[src/rtl/jump_sequencer.sv]
// -----------------------------------------------------------------------------
// jump_sequencer
// Per-frame controller for the doodle vertical datapath. Owns the game state
// (IDLE/RISE/FALL/DEAD), the velocity profile (jump impulse, gravity, terminal
// fall speed) and platform landing. Each frame it either issues a Y delta for
// the doodle or converts upward motion above the camera line into world
// scroll, accumulates the score and raises game over.
//
// Ports:
//   Clk           in   system clock
//   Reset         in   asynchronous, active-low reset
//   frame_tick    in   one-Clk pulse per video frame
//   start         in   level start/restart request
//   pause         in   level pause (only with JUMP_SEQ_PAUSE_EN defined)
//   doodle_y      in   [9:0] current doodle centre Y, unsigned
//   plat_hit      in   doodle feet overlap a platform (sampled on tick)
//   vel_y         out  [9:0] two's-complement Y delta for this frame
//   y_apply       out  strobe: datapath adds vel_y to doodle_y
//   scroll_amt    out  [9:0] unsigned world scroll in px
//   scroll_valid  out  strobe: platforms shift down by scroll_amt
//   loadplat      out  strobe: platform generator reloads initial layout
//   score         out  [15:0] accumulated scroll distance (saturating)
//   game_over     out  high while in DEAD
//   state         out  [1:0] IDLE=0, RISE=1, FALL=2, DEAD=3
//
// Optional feature: define JUMP_SEQ_PAUSE_EN to add the pause input. While
// pause is high, frame ticks are dropped, so velocity, score and state hold.
// -----------------------------------------------------------------------------
module jump_sequencer #(
  parameter int JUMP_VEL      = 12,
  parameter int GRAVITY       = 1,
  parameter int MAX_FALL      = 10,
  parameter int SCROLL_LINE   = 160,
  parameter int SCREEN_BOTTOM = 479,
  parameter int DOODLE_SIZE   = 12
) (
  input  logic        Clk,
  input  logic        Reset,
  input  logic        frame_tick,
  input  logic        start,
`ifdef JUMP_SEQ_PAUSE_EN
  input  logic        pause,
`endif
  input  logic [9:0]  doodle_y,
  input  logic        plat_hit,
  output logic [9:0]  vel_y,
  output logic        y_apply,
  output logic [9:0]  scroll_amt,
  output logic        scroll_valid,
  output logic        loadplat,
  output logic [15:0] score,
  output logic        game_over,
  output logic [1:0]  state
);

  typedef enum logic [1:0] {
    IDLE = 2'd0,
    RISE = 2'd1,
    FALL = 2'd2,
    DEAD = 2'd3
  } state_t;

  localparam logic signed [10:0] JUMP_S = 11'(JUMP_VEL);
  localparam logic signed [10:0] GRAV_S = 11'(GRAVITY);
  localparam logic signed [10:0] MAXF_S = 11'(MAX_FALL);
  localparam logic signed [10:0] LINE_S = 11'(SCROLL_LINE);
  localparam logic        [11:0] BOT_U  = 12'(SCREEN_BOTTOM);
  localparam logic        [11:0] DSZ_U  = 12'(DOODLE_SIZE);

  function automatic logic [15:0] sat_add(input logic [15:0] a, input logic [9:0] b);
    logic [16:0] s;
    s = {1'b0, a} + {7'd0, b};
    return s[16] ? 16'hFFFF : s[15:0];
  endfunction

  state_t             cur, nxt;
  logic signed [10:0] v, v_nxt;
  logic        [9:0]  vel_nxt, amt_nxt;
  logic               apply_nxt, sv_nxt, lp_nxt, go_nxt;
  logic        [15:0] score_nxt;

  logic               tick;
  logic signed [10:0] y_ext, ny, v_grav, v_upd;
  logic               bottom;

`ifdef JUMP_SEQ_PAUSE_EN
  assign tick = frame_tick & ~pause;
`else
  assign tick = frame_tick;
`endif

  assign y_ext  = signed'({1'b0, doodle_y});
  assign ny     = y_ext + v;
  assign v_grav = v + GRAV_S;
  assign v_upd  = (v_grav > MAXF_S) ? MAXF_S : v_grav;
  assign bottom = ({2'b00, doodle_y} + DSZ_U) >= BOT_U;
  assign state  = cur;

  always_comb begin
    nxt       = cur;
    v_nxt     = v;
    vel_nxt   = vel_y;
    amt_nxt   = scroll_amt;
    apply_nxt = 1'b0;
    sv_nxt    = 1'b0;
    lp_nxt    = 1'b0;
    score_nxt = score;
    go_nxt    = game_over;
    case (cur)
      IDLE, DEAD: begin
        // start has priority over a coincident tick; the tick is dropped.
        if (start) begin
          nxt       = RISE;
          v_nxt     = -JUMP_S;
          vel_nxt   = '0;
          amt_nxt   = '0;
          score_nxt = '0;
          go_nxt    = 1'b0;
          lp_nxt    = 1'b1;
        end
      end
      RISE, FALL: begin
        if (tick) begin
          if (cur == FALL && plat_hit) begin
            // Landing wins over bottom-out; no gravity on this frame.
            nxt       = RISE;
            v_nxt     = -JUMP_S;
            vel_nxt   = '0;
            amt_nxt   = '0;
            apply_nxt = 1'b1;
          end else if (cur == FALL && bottom) begin
            nxt     = DEAD;
            v_nxt   = '0;
            vel_nxt = '0;
            amt_nxt = '0;
            go_nxt  = 1'b1;
          end else begin
            apply_nxt = 1'b1;
            if (v < 0 && ny < LINE_S) begin
              // Motion past the camera line becomes world scroll; the doodle
              // only moves the part of the step that is still below the line.
              sv_nxt = 1'b1;
              if (y_ext >= LINE_S) begin
                vel_nxt = 10'(LINE_S - y_ext);
                amt_nxt = 10'(-v - (y_ext - LINE_S));
              end else begin
                vel_nxt = '0;
                amt_nxt = 10'(-v);
              end
              score_nxt = sat_add(score, amt_nxt);
            end else begin
              vel_nxt = 10'(v);
              amt_nxt = '0;
            end
            v_nxt = v_upd;
            if (cur == RISE && v_upd >= 0) nxt = FALL;
          end
        end
      end
      default: nxt = IDLE;
    endcase
  end

  // Frame-decision register stage: every output is registered here.
  always_ff @(posedge Clk or negedge Reset) begin
    if (!Reset) begin
      cur          <= IDLE;
      v            <= '0;
      vel_y        <= '0;
      y_apply      <= 1'b0;
      scroll_amt   <= '0;
      scroll_valid <= 1'b0;
      loadplat     <= 1'b0;
      score        <= '0;
      game_over    <= 1'b0;
    end else begin
      cur          <= nxt;
      v            <= v_nxt;
      vel_y        <= vel_nxt;
      y_apply      <= apply_nxt;
      scroll_amt   <= amt_nxt;
      scroll_valid <= sv_nxt;
      loadplat     <= lp_nxt;
      score        <= score_nxt;
      game_over    <= go_nxt;
    end
  end

endmodule

[config.mk]
export PLATFORM = ihp-sg13g2
export DESIGN_NAME = jump_sequencer
export DESIGN_NICKNAME = d
export VERILOG_FILES = /design/src/rtl/jump_sequencer.sv
export SDC_FILE = /design/constraint.sdc
export NUM_CORES = 1
export LEC_CHECK = 0
export ABC_AREA = 1
export ABC_CLOCK_PERIOD_IN_PS = 3300
export CAP_MARGIN = 25
export CORE_UTILIZATION = 35
export DETAILED_ROUTE_END_ITERATION = 6
export DONT_BUFFER_PORTS = 1
export GPL_TIMING_DRIVEN = 0
export PLACE_DENSITY = 0.54
export REMOVE_ABC_BUFFERS = 1
export SKIP_LAST_GASP = 1
export SYNTH_ARGS = -nofsm -noshare
export SYNTH_HDL_FRONTEND = slang
export SYNTH_SLANG_ARGS = --single-unit
[constraint.sdc]
create_clock -name Clk -period 3.3 [get_ports Clk]
set_input_delay 0.66 -clock Clk [delete_from_list [all_inputs] [get_ports Clk]]
set_output_delay 0.66 -clock Clk [all_outputs]
set_load 0.01 [all_outputs]
==> qor.yml, run 1 <==
drcViolationCount: 0
cpMostUsedCell: "nand2_1"
grt_pass1_vias: 3728
cts_buffers: 9
r2r-end: "score[9]$_DFFE_PN0P_"
layout_min_cycle_time_ps: 3020
path_max_fanout: 8
p_clk_frac: 0.136
grt-ovfl-total: 0
ys_ff_latch: 53
hold_depth: 2
vias: 3707
critPathCapture: "score[9]$_DFFE_PN0P_"
wl_microns: 15700
critPathTopFamily: "buffers and inverters"
grt_max_degree: 54
drv_cap: 0
hold_class: "flip-flop to flip-flop"
rsz0062_at_grt: "false"
reg2regPathDepth: 24
dp_hpwl_microns: 12200
num-fill-cells: 1331
synthTopCellsByArea: "dfrbpq_1 35%, nand2_1 16%, xnor2_1 6.3%"
tapCellCount: 0
slew_headroom: 0.845
fp-row-count: 37
start_kind: "primary input"
fin_crit_sh: 0.915
final_hold_viol_count: 0
drtPass1Iterations: 4
grt_pass1_wl_microns: 24500
clkTransAtPathRegs_ps: 30
drive_above_1_share: 0.135
cpMaxStageDelayCell: "buf_2"
skew_ps: 1.98
switching_share: 0.375
cts_tree: "done"
p_sw_mw: 1.05
timing.rr.start: "v[1]$_DFFE_PN0P_"
netlist_instances: 596
synth_seq_area_share: 0.355
worstSetupPathType: "primary input to flip-flop"
place_inst: 600
yosys_warnings: 1
outcome: "finished, final reports clean"
grt.total_usage: 0.0675
drt_iter0_markers: 129
synth_top_area_frac: 0.355
synth_area_leader_cell: "dfrbpq_1"
die_w_microns: 180
seqPwrFrac: 0.443
start_util: 0.363
cp_data_arrival_time_ps: 3090
clk_latency_ps: 180
required_ps: 3360
crit_cells: 24
max_freq_mhz: 331
drv_fanout: 0
path_cells: "inv_1 -> a22oi_1 -> nand2_1 -> inv_1 -> o21ai_1 -> o21ai_1 -> a21oi_1 -> o21ai_1 -> nand2_1 -> nand2_1 -> xnor2_1 -> nand2b_1 -> o21ai_1 -> nand2_2 -> buf_2 -> inv_1 -> buf_2 -> nand3_1 -> nand2_1 -> inv_1 -> buf_1 -> buf_2 -> nand2_1 -> nand2_2"
fin_nets: 638
drtAntennaViolNets: 0
die_h_microns: 180
worst_pin_slew_ps: 388
core-area_sq_mm: 0.0201
ios: 57
gp_congestion: 0.489
power_density_mw_per_mm2: 364
cts_buffer_depth: 2
holdBufCountCts: 0
slowest_delay_ps: 190
r2r_slack_ps: 470
portBuffers: 0
htree_levels: 3
cts-root-buf: "buf_8"
synth.avg_cell_area_sq_um: 12.3
fin_cells: 624
finalSetupTns_ps: 0
slew_violations: 0
leakage_nw: 805
ir_drop_uv: 7250
via_per_inst: 5.94
antenna_found_initial: 0
crit_start: "doodle_y[2]"
area_growth_pct: 4.51
clock-sinks: 53
worstSetupEndpointType: "flip-flop"
finalSetupViolCount: 0
syn-cell-area_sq_mm: 0.00732
wl_per_cell_microns: 25.2
p_int_mw: 1.74
die_area_sq_mm: 0.0323
combPwrFrac: 0.421
crit_buf_inv: 8
synth_cell_types: 29
antennaDiodeCount: 0
## cell families (layout without fill, tap and decap cells)
group,after synthesis,after routing,synth area share
AO/OA/AOI/OAI,85,85,0.109
XOR/XNOR,41,41,0.0813
buffers and inverters,93,121,0.0885
flip-flops,53,53,0.355
AND/OR/NAND/NOR,324,324,0.367
## per-stage QoR
| step | cell area [sq um] | hold slack (ps) | power, mW | worst slack (ps) | utilization |
|---|---|---|---|---|---|
| 2_1_floorplan | 7100 | 287 | 2.08 | -190 | - |
| 3_3_place_gp | 7100 | 315 | 2.33 | -1260 | 0.352 |
| 3_5_place_dp | 7250 | 320 | 2.40 | -515 | 0.360 |
| 4_1_cts | 7580 | 330 | 2.80 | 24.2 | 0.376 |
| 5_1_grt | 7650 | 345 | 3.00 | 5.37 | 0.380 |
| 6_report | 7650 | 319 | 2.79 | 280 | 0.380 |
## metal layers
layer	GRT usage	vias to the layer above	wire length (microns)
Metal1	-	1970	-
Metal2	0.158	1652	7830
Metal3	0.116	85	7540
Metal4	0	0	352
Metal5	0	-	0
## layout by cell type (no fill, tap or decap), drive strengths merged
master    n
a21o      1
or3       1
a21oi    27
dfrbpq   53
xor2      9
nand4     1
nor3      3
buf      42
o21ai    46
inv      79
nand3    44
a22oi    11
xnor2    32
nor4      1
nor2     45
nand2   206
nand3b    2
nand2b   14
nor2b     7
## area by class of cell
class / instances / area, sq um / area share
sequential: 53 / 2600 / 0.339
inverter: 76 / 428 / 0.0560
clock inverter: 3 / 16.3 / 0.00213
multi-input combinational: 450 / 4100 / 0.536
clock buffer: 9 / 212 / 0.0278
timing repair buffer: 33 / 296 / 0.0387
## cells in the mapped netlist
| cell type | n |
|---|---|
| nor2b_1 | 6 |
| nand2_2 | 42 |
| nor3_2 | 1 |
| a21oi_1 | 27 |
| inv_1 | 69 |
| nor2b_2 | 1 |
| a21o_1 | 1 |
| nor4_1 | 1 |
| nand2b_1 | 13 |
| nor2_2 | 5 |
| buf_16 | 1 |
| nand2b_2 | 1 |
| buf_8 | 1 |
| nand3_1 | 44 |
| inv_2 | 7 |
| a22oi_1 | 11 |
| nor2_1 | 40 |
| nand2_1 | 164 |
| nand3b_1 | 2 |
| xor2_1 | 9 |
| nor3_1 | 2 |
| buf_4 | 5 |
| xnor2_1 | 32 |
| nand4_1 | 1 |
| dfrbpq_1 | 53 |
| or3_1 | 1 |
| buf_1 | 6 |
| buf_2 | 4 |
| o21ai_1 | 46 |
## state kept, by name (all words and copies together) (netlist names)
signal / cells
score: 16
state: 2
v: 11
scroll_valid: 1
y_apply: 1
vel_y: 10
scroll_amt: 10
loadplat: 1
game_over: 1
## worst reg2reg max path, stage delays in order (launching register included)
cell and delay, ps:
dfrbpq_1 240, inv_1 110, a22oi_1 110, nand2_1 70
inv_1 50, o21ai_1 70, o21ai_1 90, a21oi_1 80
o21ai_1 150, nand2_1 80, nand2_1 60, xnor2_1 90
nand2b_1 90, o21ai_1 120, nand2_2 130, buf_2 160
inv_1 140, buf_2 190, nand3_1 140, nand2_1 60
inv_1 30, buf_1 170, buf_2 180, nand2_1 60
nand2_2 50
## repair_timing
action | in CTS | in global routing
gates resized for setup | 10 | 12
pin swaps | 5 | 6
setup buffers | 9 | 6
endpoints found under the hold margin | 0 | 0
endpoints found under the setup margin | 21 | 22
## how the worst min path moves through the flow
stage | from | endpoint | slack [ps]
finish | game_over$_DFFE_PN0P_ | game_over$_DFFE_PN0P_ | 320
global route | scroll_amt[1]$_DFFE_PN0P_ | scroll_amt[1]$_DFFE_PN0P_ | 340
floorplan | game_over$_DFFE_PN0P_ | game_over$_DFFE_PN0P_ | 290
global placement | scroll_amt[1]$_DFFE_PN0P_ | scroll_amt[1]$_DFFE_PN0P_ | 320
CTS | game_over$_DFFE_PN0P_ | game_over$_DFFE_PN0P_ | 330
detailed placement | scroll_amt[1]$_DFFE_PN0P_ | scroll_amt[1]$_DFFE_PN0P_ | 320
## power groups by stage
| stage | Clock, mW | Sequential, mW | Combinational, mW |
|---|---|---|---|
| 6_report | 0.380 | 1.23 | 1.17 |
| 5_1_grt | 0.410 | 1.26 | 1.33 |
| 4_1_cts | 0.387 | 1.25 | 1.16 |
| 3_5_place_dp | 0 | 1.25 | 1.15 |
| 3_3_place_gp | 0 | 1.25 | 1.07 |
| 2_1_floorplan | 0 | 1.21 | 0.868 |
No activity file was read; power rests on OpenSTA's default activity.
==> run 2: changes to the inputs <==
Settings changed: CORE_MARGIN set to 22, CTS_BUF_LIST set to sg13g2_buf_8 sg13g2_buf_16.
==> run 2 against run 1 <==
  * Non-clock buffer count decreased by 6
  * Total power decreased by 0.57%
  * Sequential power about the same
  * Core utilization decreased by 1.4 points
  * Clock power about the same
  * Sequential cell count unchanged
  * Sequential share of layout area increased by 0.24 points
  * Fmax decreased by 0.83%
  * Cell count decreased by 0.96%
  * Global-route usage decreased by 0.70 points
  * Clock skew increased by 2.8 ps
  * Die area increased by 10%
  * Critical path type unchanged
  * Largest cell class unchanged
  * Highest routed layer unchanged
==> qor.yml, run 2 (synthesis gave the netlist of run 1 again) <==
num-fill-cells: 1405  # was 1331
drv_cap: 0  # unchanged
whs_endpoint: "scroll_amt[0]$_DFFE_PN0P_"  # was game_over$_DFFE_PN0P_
drv_fanout: 0  # unchanged
tapCellCount: 0  # unchanged
routed-wl-metal3_microns: 7500  # was 7540 microns
worstSetupPathType: "primary input to flip-flop"  # unchanged
fin_util: 0.366  # was 0.380
hold_start: "scroll_amt[0]$_DFFE_PN0P_"  # was game_over$_DFFE_PN0P_
ir_drop_uv: 14800  # was 7250 uV
wl_metal4_microns: 223  # was 352 microns
reg2regPathDepth: 19  # was 24
vias: 3659  # was 3707
grt_pass1_wl_microns: 24500  # about the same
worst_pin_slew_ps: 367  # was 388 ps
die_w_microns: 189  # was 180 microns
slew_headroom: 0.854  # was 0.845
area_growth_pct: 3.77  # was 4.51%
r2r-end: "score[14]$_DFFE_PN0P_"  # was score[9]$_DFFE_PN0P_
drtAntennaViolNets: 0  # unchanged
wl_microns: 15900  # was 15700 microns
finalSetupViolCount: 0  # unchanged
path_max_fanout: 8  # unchanged
metal2_length_microns: 8140  # was 7830 microns
drcViolationCount: 0  # unchanged
required_ps: 3350  # was 3360 ps
portBuffers: 0  # unchanged
fp-row-count: 38  # was 37
cts_tree: "done"  # unchanged
gp_congestion: 0.517  # was 0.489
grt-ovfl-total: 0  # unchanged
dr.max_layer_used: "Metal4"  # unchanged
rsz0062_at_grt: "false"  # unchanged
drive_above_1_share: 0.134  # was 0.135
cts-root-buf: "buf_8"  # unchanged
largest_reg_flops: 16  # unchanged
layout_common_cells: "161 x nand2_1, 70 x inv_1, 53 x dfrbpq_1"  # was 162 x nand2_1, 71 x inv_1, 53 x dfrbpq_1
clk_latency_ps: 180  # about the same
die_h_microns: 189  # was 180 microns
place_inst: 600  # unchanged
dp_slack_ps: -484  # was -515 ps
skew_ps: 4.73  # was 1.98 ps
layout_min_cycle_time_ps: 3050  # was 3020 ps
fin_crit_sh: 0.923  # was 0.915
top_register: "score"  # unchanged
start_kind: "primary input"  # unchanged
htree_levels: 3  # unchanged
max_freq_mhz: 328  # was 331 MHz
worstSetupEndpointType: "flip-flop"  # unchanged
drtPass1Iterations: 4  # unchanged
grt_pass1_vias: 3593  # was 3728
fin_cells: 618  # was 624
cts_buffers: 9  # unchanged
die_area_sq_mm: 0.0356  # was 0.0323 sq mm
antenna_found_initial: 0  # unchanged
hold_depth: 2  # unchanged
drt_iter0_markers: 165  # was 129
final_hold_viol_count: 0  # unchanged
mostFrequentLayoutCell: "nand2_1"  # unchanged
start_util: 0.353  # was 0.363
dp_hpwl_microns: 12400  # was 12200 microns
cp_data_arrival_time_ps: 3090  # about the same
hold_class: "flip-flop to flip-flop"  # unchanged
grt_max_degree: 54  # unchanged
core-area_sq_mm: 0.0208  # was 0.0201 sq mm
power_density_mw_per_mm2: 365  # was 364 mW/mm^2
slew_violations: 0  # unchanged
reg_top3: "score (16), v (11)"  # unchanged
wl_per_cell_microns: 25.7  # was 25.2 microns
setup_ws_ps: 254  # was 280 ps
clkTransAtPathRegs_ps: 30  # about the same
ios: 57  # unchanged
outcome: "finished, final reports clean"  # unchanged
leakage_nw: 842  # was 805 nW
antennaDiodeCount: 0  # unchanged
fin_nets: 632  # was 638
power.total_mw: 2.77  # was 2.79 mW
r2r_slack_ps: 320  # was 470 ps
via_per_inst: 5.92  # was 5.94
cts_buffer_depth: 2  # unchanged
timing.rr.start: "state[1]$_DFFE_PN0P_"  # was v[1]$_DFFE_PN0P_
grt.total_usage: 0.0605  # was 0.0675
clock-sinks: 53  # unchanged
holdBufCountCts: 0  # unchanged
-- run 2: changes by cell type in the layout (fill, tap and decap cells not counted), sizes merged --
cell | previous run | this run
buf | 42 | 36
-- run 2: cell type report --
class                           count  area (sq um)  share of cell area
Inverter                           76           430              0.0566
Timing Repair Buffer               27           240              0.0315
Multi-Input combinational cell    450          4100               0.540
Sequential cell                    53          2600               0.342
Clock inverter                      3          16.3             0.00215
Clock buffer                        9           212              0.0280
-- run 2: worst max-delay path by stage --
stage                            endpoint  slack (ps)   startpoint  cells past startpoint
floorplan            score[0]$_DFFE_PN0P_        -190  doodle_y[8]                     23
global placement     score[0]$_DFFE_PN0P_       -1380  doodle_y[8]                     23
detailed placement  score[14]$_DFFE_PN0P_        -480  doodle_y[2]                     24
CTS                 score[14]$_DFFE_PN0P_          40  doodle_y[2]                     24
global route        score[14]$_DFFE_PN0P_           5  doodle_y[2]                     24
finish              score[14]$_DFFE_PN0P_         250  doodle_y[2]                     24
-- run 2: repair_timing --
action / 4_1_cts / 5_1_grt
endpoints found under the setup margin: 18 / 19
setup buffers: 4 / 3
resized for setup: 8 / 12
pin swaps: 4 / 5
cloned: 0 / 0
-- run 2: routing by layer --
metal | GRT usage | vias to the layer above
Metal3 | 0.104 | 45
Metal2 | 0.142 | 1659
Metal4 | 0 | 0
Metal1 | - | 1955
Metal5 | 0 | -
-- run 2: per-stage QoR --
step | setup TNS [ps] | instance area, sq um | hold WS, ps
detailed placement | -7470 | 7250 | 322
global route | 0 | 7600 | 347
finish | 0 | 7600 | 323
CTS | 0 | 7530 | 333
global placement | -24920 | 7100 | 320
floorplan | -2510 | 7100 | 287
-- run 2: worst max-delay path, stage by stage --
cell and delay (ps):
inv_1 70, a22oi_1 100, nand2_1 60, inv_1 40, o21ai_1 60, o21ai_1 80
a21oi_1 80, o21ai_1 140, nand2_1 80, nand2_1 60, xnor2_1 90, nand2b_1 90
o21ai_1 120, nand2_2 130, buf_2 160, inv_1 90, buf_2 160, nand2_2 130
inv_1 50, buf_1 130, buf_1 180, buf_4 180, o21ai_1 60, o21ai_1 100
-- run 2: where the power goes --
part / switching, mW / internal, mW
Combinational: 0.734 / 0.418
Clock: 0.175 / 0.204
Sequential: 0.126 / 1.11
==> run 3: changes to the inputs <==
Settings changed: REMOVE_ABC_BUFFERS 1 to unset.
==> run 3 against run 2 <==
  * Clock power fell by 2%
  * Via count is 2.4% higher
  * First-iteration DRC count is 3.0% lower
  * Sequential share of layout area fell by 1.2 points
  * Total power is 2.4% higher
  * Register-to-register slack about the same
  * Critical endpoint is now score[12]$_DFFE_PN0P_
  * Largest power group unchanged
  * Highest routed layer unchanged
==> qor.yml, run 3 (synthesis gave the netlist of run 1 again) <==
fp-row-count: 38  # unchanged
layout_min_cycle_time_ps: 3050  # about the same
slew_violations: 0  # unchanged
cts_buffer_depth: 2  # unchanged
mostFrequentLayoutCell: "nand2_1"  # unchanged
cp_data_arrival_time_ps: 3110  # was 3090 ps
grt_pass1_wl_microns: 24700  # was 24500 microns
worstSetupEndpointType: "flip-flop"  # unchanged
fin_nets: 651  # was 632
max_freq_mhz: 328  # about the same
finalSetupViolCount: 0  # unchanged
antennaDiodeCount: 0  # unchanged
combPwrFrac: 0.434  # was 0.416
drtAntennaViolNets: 0  # unchanged
power_density_mw_per_mm2: 361  # was 365 mW/mm^2
die_h_microns: 189  # unchanged
drcViolationCount: 0  # unchanged
finalSetupTns_ps: 0  # unchanged
cts-root-buf: "buf_8"  # unchanged
r2r_slack_ps: 320  # about the same
drv_fanout: 0  # unchanged
hold_class: "flip-flop to flip-flop"  # unchanged
area_growth_pct: 7.39  # was 3.77%
start_util: 0.353  # unchanged
holdBufCountCts: 0  # unchanged
leakage_nw: 832  # was 842 nW
antenna_found_initial: 0  # unchanged
reg_top3: "score (16), v (11)"  # unchanged
required_ps: 3360  # was 3350 ps
core-area_sq_mm: 0.0208  # unchanged
reg2regPathDepth: 30  # was 19
via_per_inst: 5.88  # was 5.92
wl_per_cell_microns: 26.0  # was 25.7 microns
timing.rr.start: "v[0]$_DFFE_PN0P_"  # was state[1]$_DFFE_PN0P_
wl_microns: 16500  # was 15900 microns
clkTransAtPathRegs_ps: 30  # about the same
path_max_fanout: 8  # unchanged
worstSetupPathType: "primary input to flip-flop"  # unchanged
die_area_sq_mm: 0.0356  # unchanged
skew_ps: 4.48  # was 4.73 ps
die_w_microns: 189  # unchanged
dp_slack_ps: -471  # was -484 ps
largest_reg_flops: 16  # unchanged
drt_iter0_markers: 160  # was 165
portBuffers: 0  # unchanged
hold_ws_ps: 323  # about the same
htree_levels: 3  # unchanged
gp_congestion: 0.506  # was 0.517
tapCellCount: 0  # unchanged
drtPass1Iterations: 4  # unchanged
clk_latency_ps: 180  # about the same
clock-sinks: 53  # unchanged
ir_drop_uv: 7870  # was 14800 uV
power.total_mw: 2.84  # was 2.77 mW
p_sw_mw: 1.07  # was 1.03 mW
drive_above_1_share: 0.141  # was 0.134
ios: 57  # unchanged
setup_ws_ps: 253  # was 254 ps
grt_pass1_vias: 3661  # was 3593
r2r-end: "score[12]$_DFFE_PN0P_"  # was score[14]$_DFFE_PN0P_
critPathCapture: "score[12]$_DFFE_PN0P_"  # was score[14]$_DFFE_PN0P_
seqPwrFrac: 0.436  # was 0.447
outcome: "finished, final reports clean"  # unchanged
cts_buffers: 9  # unchanged
dp_hpwl_microns: 13000  # was 12400 microns
p_clk_frac: 0.131  # was 0.137
start_kind: "primary input"  # unchanged
slew_headroom: 0.842  # was 0.854
grt.total_usage: 0.0617  # was 0.0605
layout_common_cells: "161 x nand2_1, 70 x inv_1, 53 x dfrbpq_1"  # unchanged
drv_cap: 0  # unchanged
cpMaxStageDelayCell: "nand3_1"  # was buf_1
cts_tree: "done"  # unchanged
final_hold_viol_count: 0  # unchanged
p_int_mw: 1.77  # was 1.74 mW
vias: 3745  # was 3659
fin_util: 0.379  # was 0.366
worst_pin_slew_ps: 397  # was 367 ps
fin_crit_sh: 0.923  # about the same
crit_start: "doodle_y[8]"  # was doodle_y[2]
top_register: "score"  # unchanged
grt_max_degree: 54  # unchanged
switching_share: 0.378  # was 0.373
synth_fp_nets: 611
slowest_delay_ps: 200  # was 180 ps
grt-ovfl-total: 0  # unchanged
-- run 3: cell types whose count changed in the layout (fill, tap and decap cells not counted), sizes merged --
cell / previous run / this run
buf: 36 / 55
-- run 3: worst max-delay path: cells and delay by family --
| kind | cells | cell delay, ps |
|---|---|---|
| buf+inv | 8 | 680 |
| simple gates | 17 | 1390 |
| compound gates | 4 | 350 |
-- run 3: how the worst min path moves through the flow --
| stage | cells after the start | endpoint | slack (ps) | start |
|---|---|---|---|---|
| floorplan | 2 | game_over$_DFFE_PN0P_ | 290 | game_over$_DFFE_PN0P_ |
| global route | 2 | game_over$_DFFE_PN0P_ | 350 | game_over$_DFFE_PN0P_ |
| global placement | 2 | scroll_amt[1]$_DFFE_PN0P_ | 320 | scroll_amt[1]$_DFFE_PN0P_ |
| CTS | 2 | scroll_amt[1]$_DFFE_PN0P_ | 330 | scroll_amt[1]$_DFFE_PN0P_ |
| detailed placement | 2 | scroll_amt[1]$_DFFE_PN0P_ | 320 | scroll_amt[1]$_DFFE_PN0P_ |
| finish | 2 | scroll_amt[1]$_DFFE_PN0P_ | 320 | scroll_amt[1]$_DFFE_PN0P_ |
-- run 3: what timing repair did --
| item | in CTS | in global routing |
|---|---|---|
| setup buffers | 3 | 13 |
| gates resized for setup | 4 | 16 |
| endpoints found under the setup margin | 10 | 19 |
| pin swaps | 3 | 11 |
-- run 3: power by group through the flow --
stage | logic [mW] | clock network, mW | registers, mW
after floorplan | 0.901 | 0 | 1.21
after global placement | 1.11 | 0 | 1.25
after detailed placement | 1.18 | 0 | 1.26
after CTS | 1.19 | 0.382 | 1.25
after global routing | 1.39 | 0.404 | 1.26
final | 1.23 | 0.371 | 1.24
-- run 3: final cells by class --
type,instances,area (sq um)
fillers,1391,12900
multi-input cells,450,4110
flip-flops and latches,53,2600
inverters,76,430
repair buffers,29,258
plain buffers,17,241
clock buffers,9,212
clock inverters,3,16.3
-- run 3: through the flow --
stage               instances  instance area, sq um
detailed placement        609                  7410
global placement          596                  7320
global route              637                  7860
floorplan                 596                  7320
CTS                       624                  7670
finish                    637                  7860
-- run 3: metal layers --
layer	global-route usage	up-vias	wire length [microns]
Metal5	0	-	0
Metal4	0	0	456
Metal3	0.109	63	7880
Metal2	0.142	1687	8210
Metal1	-	1995	-
